### src/rtl/lsu.sv
// lsu: load/store unit between the execute stage and dmem, with store-lane replication.
// Build option LSU_MISALIGN_EN: split misaligned accesses into byte beats; otherwise they fault.
module lsu #(
    parameter int ADDR_WIDTH = 12
) (
    input  logic                  clk,
    input  logic                  rst,
    input  logic                  req_valid,
    input  logic                  req_we,
    input  logic [1:0]            req_size,
    input  logic                  req_unsigned,
    input  logic [ADDR_WIDTH-1:0] req_addr,
    input  logic [31:0]           req_wdata,
    output logic                  busy,
    output logic                  resp_valid,
    output logic [31:0]           resp_rdata,
    output logic                  resp_fault,
    output logic [31:0]           misalign_count,
    output logic                  mem_we,
    output logic [1:0]            mem_write_size,
    output logic [1:0]            mem_read_size,
    output logic                  mem_unsigned,
    output logic [ADDR_WIDTH-1:0] mem_addr,
    output logic [31:0]           mem_wd,
    input  logic [31:0]           mem_rd
);
    localparam logic [1:0] SIZE_BYTE = 2'b00;
    localparam logic [1:0] SIZE_HALF = 2'b01;
    localparam logic [1:0] SIZE_WORD = 2'b10;

    logic        size_legal;
    logic        misaligned;
    logic        idle;
    logic        accept;
    logic [31:0] wd_rep;
    logic [31:0] count_reg;

    assign size_legal = (req_size != 2'b11);
    assign misaligned = req_valid &&
                        ((req_size == SIZE_HALF && req_addr[0]) ||
                         (req_size == SIZE_WORD && req_addr[1:0] != 2'b00));
    assign accept     = idle && misaligned;

    // dmem picks its byte lane from the address, so every lane carries the data
    always_comb begin
        case (req_size)
            SIZE_BYTE: wd_rep = {4{req_wdata[7:0]}};
            SIZE_HALF: wd_rep = {2{req_wdata[15:0]}};
            default:   wd_rep = req_wdata;
        endcase
    end

    always_ff @(posedge clk or posedge rst) begin
        if (rst) begin
            count_reg <= '0;
        end else if (accept && count_reg != 32'hFFFF_FFFF) begin
            count_reg <= count_reg + 32'd1;
        end
    end

    assign misalign_count = count_reg;

`ifdef LSU_MISALIGN_EN
    localparam logic [1:0] ST_IDLE  = 2'd0;
    localparam logic [1:0] ST_SPLIT = 2'd1;
    localparam logic [1:0] ST_DONE  = 2'd2;

    logic [1:0]            state_reg;
    logic [1:0]            k_reg;
    logic [ADDR_WIDTH-1:0] addr_reg;
    logic                  we_reg;
    logic                  half_reg;
    logic                  unsigned_reg;
    logic [31:0]           wdata_reg;
    logic [31:0]           buf_reg;
    logic [7:0]            wbyte [4];
    logic [31:0]           load_ext;

    generate
        for (genvar gi = 0; gi < 4; gi++) begin : g_lane
            assign wbyte[gi] = wdata_reg[8*gi +: 8];
        end
    endgenerate

    assign idle       = (state_reg == ST_IDLE);
    assign resp_fault = 1'b0;
    assign load_ext   = !half_reg    ? buf_reg :
                        unsigned_reg ? {16'h0000, buf_reg[15:0]} :
                                       {{16{buf_reg[15]}}, buf_reg[15:0]};

    always_ff @(posedge clk or posedge rst) begin
        if (rst) begin
            state_reg    <= ST_IDLE;
            k_reg        <= 2'd0;
            addr_reg     <= '0;
            we_reg       <= 1'b0;
            half_reg     <= 1'b0;
            unsigned_reg <= 1'b0;
            wdata_reg    <= '0;
            buf_reg      <= '0;
        end else begin
            case (state_reg)
                ST_IDLE: begin
                    if (misaligned) begin
                        state_reg    <= ST_SPLIT;
                        k_reg        <= 2'd0;
                        addr_reg     <= req_addr;
                        we_reg       <= req_we;
                        half_reg     <= (req_size == SIZE_HALF);
                        unsigned_reg <= req_unsigned;
                        wdata_reg    <= req_wdata;
                    end
                end
                ST_SPLIT: begin
                    if (!we_reg) begin
                        buf_reg[{k_reg, 3'b000} +: 8] <= mem_rd[7:0];
                    end
                    if (k_reg == (half_reg ? 2'd1 : 2'd3)) begin
                        state_reg <= ST_DONE;
                    end else begin
                        k_reg <= k_reg + 2'd1;
                    end
                end
                default: state_reg <= ST_IDLE;
            endcase
        end
    end

    always_comb begin
        busy           = 1'b0;
        resp_valid     = req_valid && size_legal;
        resp_rdata     = req_we ? 32'h0 : mem_rd;
        mem_we         = req_valid && req_we && size_legal;
        mem_write_size = req_size;
        mem_read_size  = req_size;
        mem_unsigned   = req_unsigned;
        mem_addr       = req_addr;
        mem_wd         = wd_rep;
        case (state_reg)
            ST_SPLIT: begin
                busy           = 1'b1;
                resp_valid     = 1'b0;
                resp_rdata     = 32'h0;
                mem_we         = we_reg;
                mem_write_size = SIZE_BYTE;
                mem_read_size  = SIZE_BYTE;
                mem_unsigned   = 1'b1;
                mem_addr       = addr_reg + ADDR_WIDTH'(k_reg);
                mem_wd         = {4{wbyte[k_reg]}};
            end
            ST_DONE: begin
                resp_valid = 1'b1;
                resp_rdata = we_reg ? 32'h0 : load_ext;
                mem_we     = 1'b0;
            end
            default: begin
                if (misaligned) begin
                    busy       = 1'b1;
                    resp_valid = 1'b0;
                    resp_rdata = 32'h0;
                    mem_we     = 1'b0;
                end
            end
        endcase
    end
`else
    assign idle = 1'b1;

    always_comb begin
        busy           = 1'b0;
        resp_fault     = misaligned;
        resp_valid     = req_valid && size_legal;
        resp_rdata     = (req_we || misaligned) ? 32'h0 : mem_rd;
        mem_we         = req_valid && req_we && size_legal && !misaligned;
        mem_write_size = req_size;
        mem_read_size  = req_size;
        mem_unsigned   = req_unsigned;
        mem_addr       = req_addr;
        mem_wd         = wd_rep;
    end
`endif

endmodule

### config.mk
export PLATFORM = asap7
export DESIGN_NAME = lsu
export DESIGN_NICKNAME = d
export VERILOG_FILES = /design/src/rtl/lsu.sv
export SDC_FILE = /design/constraint.sdc
export NUM_CORES = 1
export LEC_CHECK = 0
export ABC_AREA = 1
export BUFFER_PORTS_ARGS = -buffer_cell BUFx2_ASAP7_75t_R
export CAP_MARGIN = 20
export CORE_MARGIN = 1
export CORE_UTILIZATION = 43
export CORNER = BC
export CTS_CLUSTER_DIAMETER = 50
export DETAILED_ROUTE_END_ITERATION = 8
export MAX_ROUTING_LAYER = M5
export PLACE_DENSITY = 0.79
export SYNTH_ARGS = -nofsm -noshare
export SYNTH_HDL_FRONTEND = slang
export SYNTH_SLANG_ARGS = --single-unit
### constraint.sdc
# times in ps, capacitances in fF
create_clock -name clk -period 190 [get_ports clk]
set_input_delay 38 -clock clk [delete_from_list [all_inputs] [get_ports clk]]
set_output_delay 38 -clock clk [all_outputs]
set_load 0.5 [all_outputs]
# Word level (Yosys, flattened, before mapping)
# Cells that the tools add are included.
# W data, S select, Z words.
# word_totals
register_bits	32
input_bits	83
output_inout_bits	117
wordCells	21
# classes
n_addsub	1
eq_ne	4
n_mux	2
reduce_logical	13
# op_table
cell	count
$pmux W32 S2	1
$add A32 B1 Y32 const B	1
$mux W32	1
$ne A32 B32 Y1 const B	1
$logic_and A1 B1 Y1	8
$eq A2 B1 Y1 const B	1
$eq A2 B2 Y1 const B	1
$logic_not A2 Y1	1
$logic_or A1 B1 Y1	2
$ne A2 B2 Y1 const B	1
$reduce_bool A2 Y1	1
$logic_not A1 Y1	1

# Longest topological paths before layout
# Gate-level depths: netlist of run 1.
# logic_depth
depth_word	6
mapped_depth	9
depth_no_buf	8

# Worst setup path after synthesis of run 1
# No wires, ideal clock.
# synth_path
path_type	reg2reg
start	register count_reg[0], in the netlist misalign_count[0]
end	register count_reg[25], in the netlist misalign_count[25]
setup_ps	14.7
t_arrival_ps	201.6
t_required_ps	175.3
path_slack_ps	-26.3
path_stages_with_launch	10
n_path_buf	1
synth_period_minus_slack_ps	216.3
path_cell_list	DFFASRHQNx1 -> NOR2x2 -> NAND2x2 -> NOR2x2 -> NAND2x2 -> NOR2x2 -> INVx6 -> BUFx12f -> AOI21x1 -> NOR2x2
# synth_between
elab_chain_len	2
word_cells_on_any_way	3
cone_classes	1 x add/sub; 1 x eq/ne; 1 x reduce/logical
# synth_rtl
item	line	rtl
from (decl)	36	logic [31:0] count_reg;
from (signal assigned)	57	count_reg <= count_reg + 32'd1;
parallel branches: the longest is 2 deep, another holds $add A32 B1 Y32	--	
# Parallel ways; which one is timed is not known.
# A chain may end at the register's enable or synchronous reset.

# Worst setup path in the final report of run 1
# layout_path
start	register count_reg[17], in the netlist misalign_count[17]
end	register count_reg[14], in the netlist misalign_count[14]
# layout_between
elab_chain_len	2
# layout_rtl
item	line	rtl
$ne A32 B32 Y1	56	end else if (accept && count_reg != 32'hFFFF_FFFF) begin
$logic_and A1 B1 Y1	56	
# Every way passes these cells.

==> parameters.txt, run 1 <==
Parameter                              Value

CTS
  CTS tree    done
  CTS hold repair buffers    0
  Clock H-tree levels    2
  Clock input transition at the sequential cells of the worst setup and hold paths    24 ps
  Library cell used as clock root buffer    BUFx2_ASAP7_75t_R
  Clk Latency, worst-skew pair    between 30 and 40 ps
  Worst-case clock buffer depth    2
  Clock tree sinks    32
  Number of clock buffers inserted by TritonCTS    5

STA
  Post-route fraction of the period consumed by the critical path    102%
  Transition at the pin with the smallest max-transition slack    80.5 ps
  Minimum clock period    approximately 200 ps
  Setup repair after global routing missed its margin    true
  Final-report max-slew violation count    0
  Max-Slew Margin vs Limit    74.9%
  Worst Slack Setup Final    -4.68 ps
  Number of failing hold endpoints at the final stage    0
  Max Freq    between 5000 and 6000 MHz
  Post-Route Skew    about 3.8 ps
  Final setup violation count    19

Routing
  Total number of vias    4,709
  First-pass DRT Iterations    3
  Final routed wirelength across all metal layers    approximately 1500 um
  Via density per instance    ~6.1
  Number of DRC violations after detailed routing    0
  DRT antenna net count    0
  Drt wl/cell    between 1.5 and 2 um
  Number of DRC markers after the initial detailed-route iteration    87

Global routing
  Vias in the first global route    around 4,400
  Maximum number of pins on one net before global-route repair    33
  Total global routing track utilization    about 14%
  Remaining Overflow, GRT    0
  Global-route wire length before repair    around 2200 um

Placed design
  Worst slack at placement    -2.65 ps
  Placed cell count    around 740
  Number of port buffers    approximately 180
  Last weighted congestion value of the routability-driven placer    0.633
  Placed wire-length estimate after detailed placement    ~1200 um

Synthesis
  Number of warnings printed during yosys synthesis    1
  Synthesized area per cell    around 0.12 um2
  Dominant cells by area after synthesis    DFFASRHQNx1_ASAP7_75t_R (25%), NOR2x1_ASAP7_75t_R (12%), NAND2x1_ASAP7_75t_R (12%)
  Total of flip-flops plus latches after synthesis    32
  Yosys cell types    29
  Syn Std Cell Area    a little under 50 um2
  Gate count after technology mapping    approximately 410
  Library cell occupying the most area in the post-synthesis netlist    DFFASRHQNx1_ASAP7_75t_R
  Share of Yosys cell area claimed by the top area cell type    about a quarter
  Seq/Total Area, Yosys    roughly a quarter

Cells and area
  Final instance count without filler cells    ~770
  Nets    ~770
  Fraction of layout cells with a size suffix above 1    between 50% and 60%
  Number of antenna repair diodes    0
  Max reg flops    32
  Final-layout fill cell count    590
  Post-synthesis to final-layout area growth    51.6%

Run status
  Violated checks    setup timing
  Run status    finished with violations

Setup path
  Kind of end point of the critical path    flip-flop
  CP Max Fanout    3
  Critical R2R Launch    misalign_count[17]
  Startpoint kind of the worst setup timing path    flip-flop
  Slowest CP cell    DFFASRHQNx1_ASAP7_75t_R
  Worst-path cell chain    NOR2x1 > NAND2x1 > NOR2x1 > NAND2x2 > NOR2x2 > BUFx6f > NOR2x2 > XOR2x2
  Buffers & Inverters on Critical Path    1
  Data required time at the worst endpoint    roughly 220 ps
  Peak per-stage delay on the critical path    48 ps
  Source of the critical timing path    misalign_count[17]
  Arrival time at the worst endpoint    about 220 ps
  Category of the critical setup timing path    reg2reg
  Cell family with the largest share of critical-path delay    simple AND/OR/NAND/NOR gates

Floorplan
  CORE AREA    around 110 um2
  Vertical extent of the die    12.6 um
  Die area    159 um2
  Starting utilization of the core area    around 45%
  Count of pins on the block boundary    200
  Core Rows    38
  Chip width    between 10 and 15 um

Power
  Peak VDD IR    6.16 mV
  Total leakage power    48.9 nW
  P per Cell Area    13,900 nW/um2

Min path
  Worst min path class    in2async

Flow run
  Number of max-cap violations    0
## final timing paths
check / endpoint / slack (ps) / depth (start not counted)
setup / recovery: misalign_count[14] / -5 / 8
hold / removal: misalign_count[1] / 20 / 3
setup reg to reg: misalign_count[14] / -5 / 8
hold reg to reg: misalign_count[31] / 52 / 2
max in group asynchronous: misalign_count[27] / 146 / 3
min in group clk: misalign_count[31] / 52 / 2
## cells by family (layout without fill, tap and decap cells)
group / count (synthesis) / count (layout) / share of synthesized area, %
xor+xnor: 23 / 23 / 7.64
other cells: 2 / 33 / 0.181
flops: 32 / 32 / 25.1
simple gates: 216 / 216 / 43.2
buf+inv: 86 / 334 / 11.4
compound gates: 53 / 53 / 12.5
## area by class of cell
| cell class | count | area, um2 | area share, % |
|---|---|---|---|
| tie | 33 | 1.44 | 1.97 |
| sequential | 32 | 12.1 | 16.6 |
| tap | 76 | 2.22 | 3.03 |
| clock buffer | 7 | 0.714 | 0.976 |
| timing repair buffer | 281 | 23.2 | 31.6 |
| multi-input combinational | 292 | 31.3 | 42.8 |
| inverter | 46 | 2.20 | 3.01 |
## per-layer routing
| layer | global-route usage [%] | wire (um) |
|---|---|---|
| M4 | 3.16 | 168 |
| M6 | - | 0 |
| M2 | 22.9 | 490 |
| M3 | 20.8 | 676 |
| M7 | - | 0 |
| M5 | 5.19 | 122 |
## tightest hold or removal path, delay by kind of cell
kind                   cells  cell delay [ps]
buffers and inverters      3               47
## cells in the mapped netlist
cell                      n
INVx2_ASAP7_75t_R         1
OA21x2_ASAP7_75t_R        1
AO221x1_ASAP7_75t_R       8
BUFx2_ASAP7_75t_R        34
BUFx3_ASAP7_75t_R         2
AOI21x1_ASAP7_75t_R      11
BUFx12f_ASAP7_75t_R       1
NAND3x2_ASAP7_75t_R       1
INVx6_ASAP7_75t_R         1
AND3x1_ASAP7_75t_R       43
XOR2x2_ASAP7_75t_R       22
INVx1_ASAP7_75t_R        43
TIEHIx1_ASAP7_75t_R       1
NAND3x1_ASAP7_75t_R       5
BUFx6f_ASAP7_75t_R        3
NOR3x1_ASAP7_75t_R        6
NAND2x2_ASAP7_75t_R       4
AO31x2_ASAP7_75t_R        1
XNOR2x2_ASAP7_75t_R       1
NAND2x1_ASAP7_75t_R      65
INVx3_ASAP7_75t_R         1
TIELOx1_ASAP7_75t_R       1
DFFASRHQNx1_ASAP7_75t_R  32
AO21x1_ASAP7_75t_R       16
AND2x4_ASAP7_75t_R        3
NOR2x2_ASAP7_75t_R        9
NOR2x1_ASAP7_75t_R       67
OAI21x1_ASAP7_75t_R      16
AND2x2_ASAP7_75t_R       13
## cell usage in the layout (no fill, tap or decap), drive strengths merged
master	instances
AND2	16
AND3	43
AO21	16
AO221	8
AO31	1
AOI21	11
BUF	288
DFFASRHQN	32
INV	46
NAND2	69
NAND3	6
NOR2	76
NOR3	6
OA21	1
OAI21	16
TIEHI	32
TIELO	1
XNOR2	1
XOR2	22
## report_power, final
group / internal (mW) / total, mW / leakage (nW) / switching, mW
sequential: 0.221 / 0.251 / 3.42 / 0.0302
combinational: 0.326 / 0.594 / 45.0 / 0.268
clock: 0.0826 / 0.170 / 0.522 / 0.0877
total: 0.630 / 1.02 / 48.9 / 0.386
## stage by stage
stage / utilization, % / area (um2) / hold slack [ps] / setup TNS (ps) / total power, mW
final: 67.8 / 73.2 / 20.5 / -31.3 / 1.02
after CTS: 64.9 / 70.1 / 23.7 / -8.68 / 0.961
after detailed placement: 63.7 / 68.8 / 51.4 / -36.9 / 0.784
after global routing: 67.8 / 73.2 / 21.4 / -201 / 1.05
after floorplan: - / 49.8 / 42.0 / -885 / 0.552
after global placement: 63.7 / 68.8 / 50.7 / -7.39 / 0.776
## what timing repair did
action,CTS,global route
setup buffers,6,12
cloned,0,5
setup endpoints to repair,40,57
pin swaps,21,26
gates resized for setup,4,47
No activity file was read; power rests on OpenSTA's default activity.
==> run 2: changes to the inputs <==
--- a/config.mk
+++ b/config.mk
@@ -5,11 +5,9 @@
 export SDC_FILE = /design/constraint.sdc
 export NUM_CORES = 1
 export LEC_CHECK = 0
-export ABC_AREA = 1
 export BUFFER_PORTS_ARGS = -buffer_cell BUFx2_ASAP7_75t_R
-export CAP_MARGIN = 20
 export CORE_MARGIN = 1
-export CORE_UTILIZATION = 43
+export CORE_UTILIZATION = 39
 export CORNER = BC
 export CTS_CLUSTER_DIAMETER = 50
 export DETAILED_ROUTE_END_ITERATION = 8
==> parameters.txt, run 2 <==
Parameter                              Value

Power
  Internal power    approximately 0.66 mW
  Power dissipated by switching net loads    between 0.2 and 0.3 mW
  Portion of total power attributed to the clock network    23.0%
  Total leakage power    between 40 and 50 nW
  Switching part of the total power    29.6%
  Power, Total    between 0.9 and 1 mW
  Proportion of power drawn by flip-flops and latches    about 28%
  P per Cell Area    about 16,000 nW/um2
  Peak VDD IR    between 6 and 7 mV
  Share of power burned in combinational logic    between 40% and 50%

Global routing
  Remaining Overflow, GRT    0
  Busiest grt layer    M2
  Global Route M4 Usage    2.75%
  GR Layer Usage M3    a little under a fifth
  Global-route M2 utilization    roughly a fifth
  Global-route wire length before repair    around 1700 um
  Maximum number of pins on one net before global-route repair    28
  Vias in the first global route    roughly 3,500
  Total global routing track utilization    ~12%

Setup path
  Category of the critical setup timing path    reg2reg
  Register-to-Register Path Depth    6
  Setup slack on the worst flop-to-flop path    -56 ps
  Endpoint of the worst register-to-register path    misalign_count[31]
  Arrival time at the worst endpoint    ~270 ps
  Critical R2R Launch    misalign_count[4]
  Startpoint kind of the worst setup timing path    flip-flop
  Data required time at the worst endpoint    between 200 and 250 ps
  Kind of end point of the critical path    flip-flop
  CP Max Fanout    6

Cells and area
  Most common cell after layout, fill and taps aside    BUFx2_ASAP7_75t_R
  Number of antenna repair diodes    0
  Finished Core Util    between 60% and 70%
  Fraction of layout cells with a size suffix above 1    about two thirds
  Final-layout fill cell count    467
  Final instance count without filler cells    599
  Commonest non-fill, non-tap cells in the layout    BUFx2_ASAP7_75t_R (146), BUFx3_ASAP7_75t_R (74), AO21x1_ASAP7_75t_R (34)
  Post-synthesis to final-layout area growth    68.6%
  Max reg flops    32
  Nets    roughly 610

Routing
  Total number of vias    around 3,500
  First-pass DRT Iterations    3
  Number of DRC violations after detailed routing    0
  Routed wire length on M3    between 400 and 500 um
  Amount of wire on M4 after detailed routing    93 um
  Drt wl/cell    around 1.7 um
  Final routed wirelength across all metal layers    approximately 1000 um
  DRT antenna net count    0
  Number of DRC markers after the initial detailed-route iteration    29
  Via density per instance    5.78
  Post-route M2 wirelength    between 300 and 400 um

Floorplan
  Chip width    roughly 12 um
  CORE AREA    between 80 and 90 um2
  Core Rows    34
  Vertical extent of the die    ~12 um
  Count of pins on the block boundary    200
  Starting utilization of the core area    slightly above 40%
  Die area    132 um2

CTS
  Worst-case clock buffer depth    2
  Clock tree sinks    32
  Clock input transition at the sequential cells of the worst setup and hold paths    24 ps
  Clock H-tree levels    2
  Clk Latency, worst-skew pair    between 30 and 40 ps
  Library cell used as clock root buffer    BUFx2_ASAP7_75t_R
  Number of clock buffers inserted by TritonCTS    5
  CTS hold repair buffers    0
  CTS tree    done

Run status
  Violated checks    setup timing
  Run status    finished with violations

Synthesis
  Dominant cells by area after synthesis    DFFASRHQNx1_ASAP7_75t_R (34%), AND2x2_ASAP7_75t_R (16%), AO21x1_ASAP7_75t_R (8.4%)
  Gate count after technology mapping    291
  Most frequent cells after synthesis    AND2x2_ASAP7_75t_R (64), BUFx2_ASAP7_75t_R (35), INVx1_ASAP7_75t_R (35)
  Share of Yosys cell area claimed by the top area cell type    34.4%
  Yosys cell types    27
  Synthesized area per cell    0.121 um2
  Fraction of synthesis flops using an asynchronous set or reset pin    100%
  Most frequently used flop master after synthesis    DFFASRHQNx1_ASAP7_75t_R
  Library cell occupying the most area in the post-synthesis netlist    DFFASRHQNx1_ASAP7_75t_R
  Total of flip-flops plus latches after synthesis    32
  Syn Std Cell Area    35.3 um2
  Seq/Total Area, Yosys    34.4%
  Number of warnings printed during yosys synthesis    1
  Cell with the most instances after synthesis    AND2x2_ASAP7_75t_R

Flow run
  Number of max-cap violations    0

Min path
  Worst min path class    in2async

Placed design
  Placed cell count    slightly below 600
  Placed wire-length estimate after detailed placement    between 800 and 900 um
  Number of port buffers    ~180
  Last weighted congestion value of the routability-driven placer    about 0.61
  Worst slack at placement    -65.4 ps

STA
  Post-Route Skew    approximately 3.6 ps
  TNS Setup    -1890 ps
  Final setup violation count    64
  Minimum clock period    between 200 and 250 ps
  Max-Slew Margin vs Limit    72.4%
  Final-report max-slew violation count    0
  Setup repair after global routing missed its margin    true
  Number of failing hold endpoints at the final stage    0
  Max Freq    between 4000 and 5000 MHz
  Post-route fraction of the period consumed by the critical path    129%
  Worst Slack Setup Final    -55.8 ps
  Transition at the pin with the smallest max-transition slack    88.2 ps
run 2: cell types whose count changed after synthesis, moves of 10 or more:
| cell | previous run | this run |
|---|---|---|
| AO21x1_ASAP7_75t_R | 16 | 34 |
| XNOR2x2_ASAP7_75t_R | 1 | 15 |
| NOR2x1_ASAP7_75t_R | 67 | 8 |
| AOI21x1_ASAP7_75t_R | 11 | 1 |
| NAND2x1_ASAP7_75t_R | 65 | 1 |
| OA21x2_ASAP7_75t_R | 1 | 11 |
| XOR2x2_ASAP7_75t_R | 22 | 0 |
| AND3x1_ASAP7_75t_R | 43 | 4 |
| AND2x2_ASAP7_75t_R | 13 | 64 |
run 2: final cells by class:
class,count,area (um2),share of cell area [%]
clock buffer,8,1.01,1.69
multi-input combinational,183,20.8,34.9
tap,68,1.98,3.34
inverter,36,1.74,2.92
sequential,32,12.1,20.4
tie,33,1.44,2.43
timing repair buffer,239,20.4,34.3
run 2: cell families (layout without fill, tap and decap cells):
logic type      Yosys count  after routing  share of synthesized area (%)
buf+inv                  74            283                           12.7
other cells               2             33                          0.248
flops                    32             32                           34.4
xor+xnor                 20             20                           9.31
compound gates           57             57                           15.6
simple gates            106            106                           27.8
run 2: worst max-delay path by stage:
stage	from	end	slack (ps)
after detailed placement	misalign_count[0]	misalign_count[17]	-65
after global placement	misalign_count[4]	misalign_count[17]	-60
final	misalign_count[4]	misalign_count[31]	-56
after CTS	misalign_count[4]	misalign_count[31]	-57
after global routing	misalign_count[4]	misalign_count[31]	-63
after floorplan	misalign_count[4]	misalign_count[28]	-73
run 2: per-stage QoR:
| stage | hold WS (ps) | cell area [um2] |
|---|---|---|
| floorplan | 37.6 | 39.2 |
| global placement | 46.2 | 55.2 |
| detailed placement | 46.5 | 55.2 |
| CTS | 15.6 | 58.6 |
| global route | 14.7 | 59.4 |
| finish | 14.7 | 59.4 |
run 2: repair_timing:
item                       CTS  global route
setup buffers                8             3
setup endpoints to repair   73            72
gates cloned                 2             0
gates resized for setup     58            12
pin swaps                   32            22
run 2: routing by layer:
layer / vias to the layer above / part of all wire, %
M7: - / 0
M4: 132 / 8.9
M1: 1346 / -
M6: 0 / 0
M5: 0 / 12
M2: 1708 / 34
M3: 274 / 45
run 2: worst max-delay path, stage by stage (launching register included):
cell and delay [ps]:
DFFASRHQNx1_ASAP7_75t_R 44, OR5x1_ASAP7_75t_R 38, OR4x2_ASAP7_75t_R 31, OR4x2_ASAP7_75t_R 39, OR4x2_ASAP7_75t_R 37, OR3x2_ASAP7_75t_R 31
OAI21x1_ASAP7_75t_R 10
run 2: power groups by stage:
stage,registers (mW),logic (mW),clock network (mW)
after floorplan,0.286,0.209,0
after global placement,0.270,0.399,0
after detailed placement,0.272,0.402,0
after CTS,0.264,0.452,0.217
after global routing,0.267,0.478,0.225
final,0.265,0.457,0.216
==> run 3: changes to the inputs <==
--- a/config.mk
+++ b/config.mk
@@ -5,6 +5,7 @@
 export SDC_FILE = /design/constraint.sdc
 export NUM_CORES = 1
 export LEC_CHECK = 0
+export ABC_AREA = 0
 export BUFFER_PORTS_ARGS = -buffer_cell BUFx2_ASAP7_75t_R
 export CORE_MARGIN = 1
 export CORE_UTILIZATION = 39
@@ -13,6 +14,7 @@
 export DETAILED_ROUTE_END_ITERATION = 8
 export MAX_ROUTING_LAYER = M5
 export PLACE_DENSITY = 0.79
+export RECOVER_POWER = 100
 export SYNTH_ARGS = -nofsm -noshare
 export SYNTH_HDL_FRONTEND = slang
 export SYNTH_SLANG_ARGS = --single-unit
==> parameters.txt, run 3 (synthesis results as in run 2) <==
Parameter                              Value

Global routing
  Total global routing track utilization    about 12%
  GR Layer Usage M3    between 10% and 20%
  Remaining Overflow, GRT    0
  Busiest grt layer    M2
  Global-route wire length before repair    ~1700 um
  Global Route M4 Usage    ~2.7%
  Vias in the first global route    about 3,500
  Global-route M2 utilization    about a fifth
  Maximum number of pins on one net before global-route repair    28

Power
  Peak VDD IR    between 6 and 7 mV
  Proportion of power drawn by flip-flops and latches    around 28%
  Power dissipated by switching net loads    around 0.28 mW
  Portion of total power attributed to the clock network    between 20% and 30%
  Switching part of the total power    29.8%
  Internal power    0.649 mW
  Total leakage power    approximately 40 nW
  Share of power burned in combinational logic    approximately half
  P per Cell Area    around 16,000 nW/um2

Cells and area
  Max reg flops    32
  Nets    around 600
  Fraction of layout cells with a size suffix above 1    66.3%
  Number of antenna repair diodes    0
  Finished Core Util    between 60% and 70%
  Post-synthesis to final-layout area growth    66.5%
  Most common cell after layout, fill and taps aside    BUFx2_ASAP7_75t_R
  Final instance count without filler cells    between 500 and 600
  Commonest non-fill, non-tap cells in the layout    BUFx2_ASAP7_75t_R (175), BUFx3_ASAP7_75t_R (48), AO21x1_ASAP7_75t_R (34)

Floorplan
  Vertical extent of the die    ~12 um
  Core Rows    34
  Chip width    ~12 um
  Die area    approximately 130 um2
  CORE AREA    between 80 and 90 um2
  Starting utilization of the core area    approximately two fifths
  Count of pins on the block boundary    200

CTS
  Clock H-tree levels    2
  CTS tree    done
  Library cell used as clock root buffer    BUFx2_ASAP7_75t_R
  Number of clock buffers inserted by TritonCTS    5
  Clock input transition at the sequential cells of the worst setup and hold paths    between 20 and 25 ps
  Worst-case clock buffer depth    2
  Clk Latency, worst-skew pair    between 30 and 40 ps
  CTS hold repair buffers    0
  Clock tree sinks    32

Routing
  Drt wl/cell    between 1.5 and 2 um
  Number of DRC markers after the initial detailed-route iteration    27
  First-pass DRT Iterations    3
  Post-route M2 wirelength    around 360 um
  Total number of vias    between 3,000 and 4,000
  Via density per instance    5.75
  Final routed wirelength across all metal layers    between 1000 and 1500 um
  Number of DRC violations after detailed routing    0
  DRT antenna net count    0
  Routed wire length on M3    roughly 470 um
  Amount of wire on M4 after detailed routing    about 93 um

STA
  Max-Slew Margin vs Limit    73.8%
  Number of failing hold endpoints at the final stage    0
  Minimum clock period    246 ps
  Final setup violation count    85
  Post-route fraction of the period consumed by the critical path    129%
  Final-report max-slew violation count    0
  Post-Route Skew    about 3.6 ps
  Setup repair after global routing missed its margin    true
  Max Freq    roughly 4100 MHz
  Worst Slack Setup Final    -55.9 ps
  Transition at the pin with the smallest max-transition slack    83.7 ps

Setup path
  Worst-path cell chain    OR5x1 > OR4x2 > OR4x2 > OR4x2 > OR3x2 > OAI21x1
  Startpoint kind of the worst setup timing path    flip-flop
  Source of the critical timing path    misalign_count[4]
  Setup slack on the worst flop-to-flop path    -56 ps
  Data required time at the worst endpoint    around 210 ps
  Endpoint of the worst register-to-register path    misalign_count[31]
  CP Max Fanout    6
  Critical R2R Launch    misalign_count[4]
  Kind of end point of the critical path    flip-flop
  Peak per-stage delay on the critical path    44 ps
  Register-to-Register Path Depth    6
  Arrival time at the worst endpoint    around 270 ps
  Cell mode on critical path    OR4x2_ASAP7_75t_R
  Category of the critical setup timing path    reg2reg
  Crit path to    misalign_count[31]
  Slowest CP cell    DFFASRHQNx1_ASAP7_75t_R

Min path
  Worst min path class    in2async

Placed design
  Worst slack at placement    -65.4 ps
  Placed wire-length estimate after detailed placement    ~890 um
  Last weighted congestion value of the routability-driven placer    between 0.6 and 0.7
  Number of port buffers    176
  Placed cell count    around 580

Run status
  Violated checks    setup timing
  Run status    finished with violations

Flow run
  Number of max-cap violations    0
==> run 3: power groups by stage <==
| stage | Clock [mW] | Sequential [mW] | Combinational (mW) |
|---|---|---|---|
| after CTS | 0.217 | 0.264 | 0.452 |
| after global routing | 0.225 | 0.266 | 0.466 |
| after global placement | 0 | 0.270 | 0.399 |
| after floorplan | 0 | 0.286 | 0.209 |
| final | 0.215 | 0.264 | 0.446 |
| after detailed placement | 0 | 0.272 | 0.402 |
==> run 3: critical path, delay by kind of cell (launching register included) <==
| kind | cells | cell delay (ps) |
|---|---|---|
| AO/OA/AOI/OAI | 1 | 10 |
| flip-flops | 1 | 44 |
| AND/OR/NAND/NOR | 5 | 177 |
==> run 3: per-stage QoR <==
step | cell area, um2 | power [mW] | hold slack (ps) | setup TNS [ps]
5_1_grt | 58.7 | 0.957 | 12.9 | -2900
4_1_cts | 58.6 | 0.934 | 15.6 | -1971
3_5_place_dp | 55.2 | 0.675 | 46.5 | -2671
3_3_place_gp | 55.2 | 0.670 | 46.2 | -2515
6_report | 58.7 | 0.925 | 13.6 | -2405
2_1_floorplan | 39.2 | 0.494 | 37.6 | -2299
==> run 3: what timing repair did <==
item                                    4_1_cts  5_1_grt
gates resized for setup                      58       12
gates cloned                                  2        0
endpoints found under the setup margin       73       72
pin swaps                                    32       22
setup buffers                                 8        3
==> run 3: cell type report <==
type,instances,area [um2]
timing repair buffer,239,19.7
clock buffer,8,1.01
tie,33,1.44
fill,478,28.0
tap,68,1.98
multi-input combinational,183,20.8
inverter,36,1.74
sequential,32,12.1
==> run 3: how the worst min path moves through the flow <==
| stage | slack (ps) | depth (start not counted) | startpoint | to |
|---|---|---|---|---|
| 6_report | 14 | 2 | rst | misalign_count[28] |
| 5_1_grt | 13 | 2 | rst | misalign_count[28] |
| 4_1_cts | 16 | 2 | rst | misalign_count[28] |
| 3_5_place_dp | 47 | 2 | misalign_count[28] | misalign_count[28] |
| 3_3_place_gp | 46 | 2 | misalign_count[28] | misalign_count[28] |
| 2_1_floorplan | 38 | 1 | misalign_count[31] | misalign_count[31] |
==> run 3: per-layer routing <==
layer / part of all wire (%) / up-vias
M7: 0 / -
M3: 45 / 265
M5: 12 / 0
M2: 35 / 1703
M1: - / 1346
M4: 8.9 / 132
M6: 0 / 0
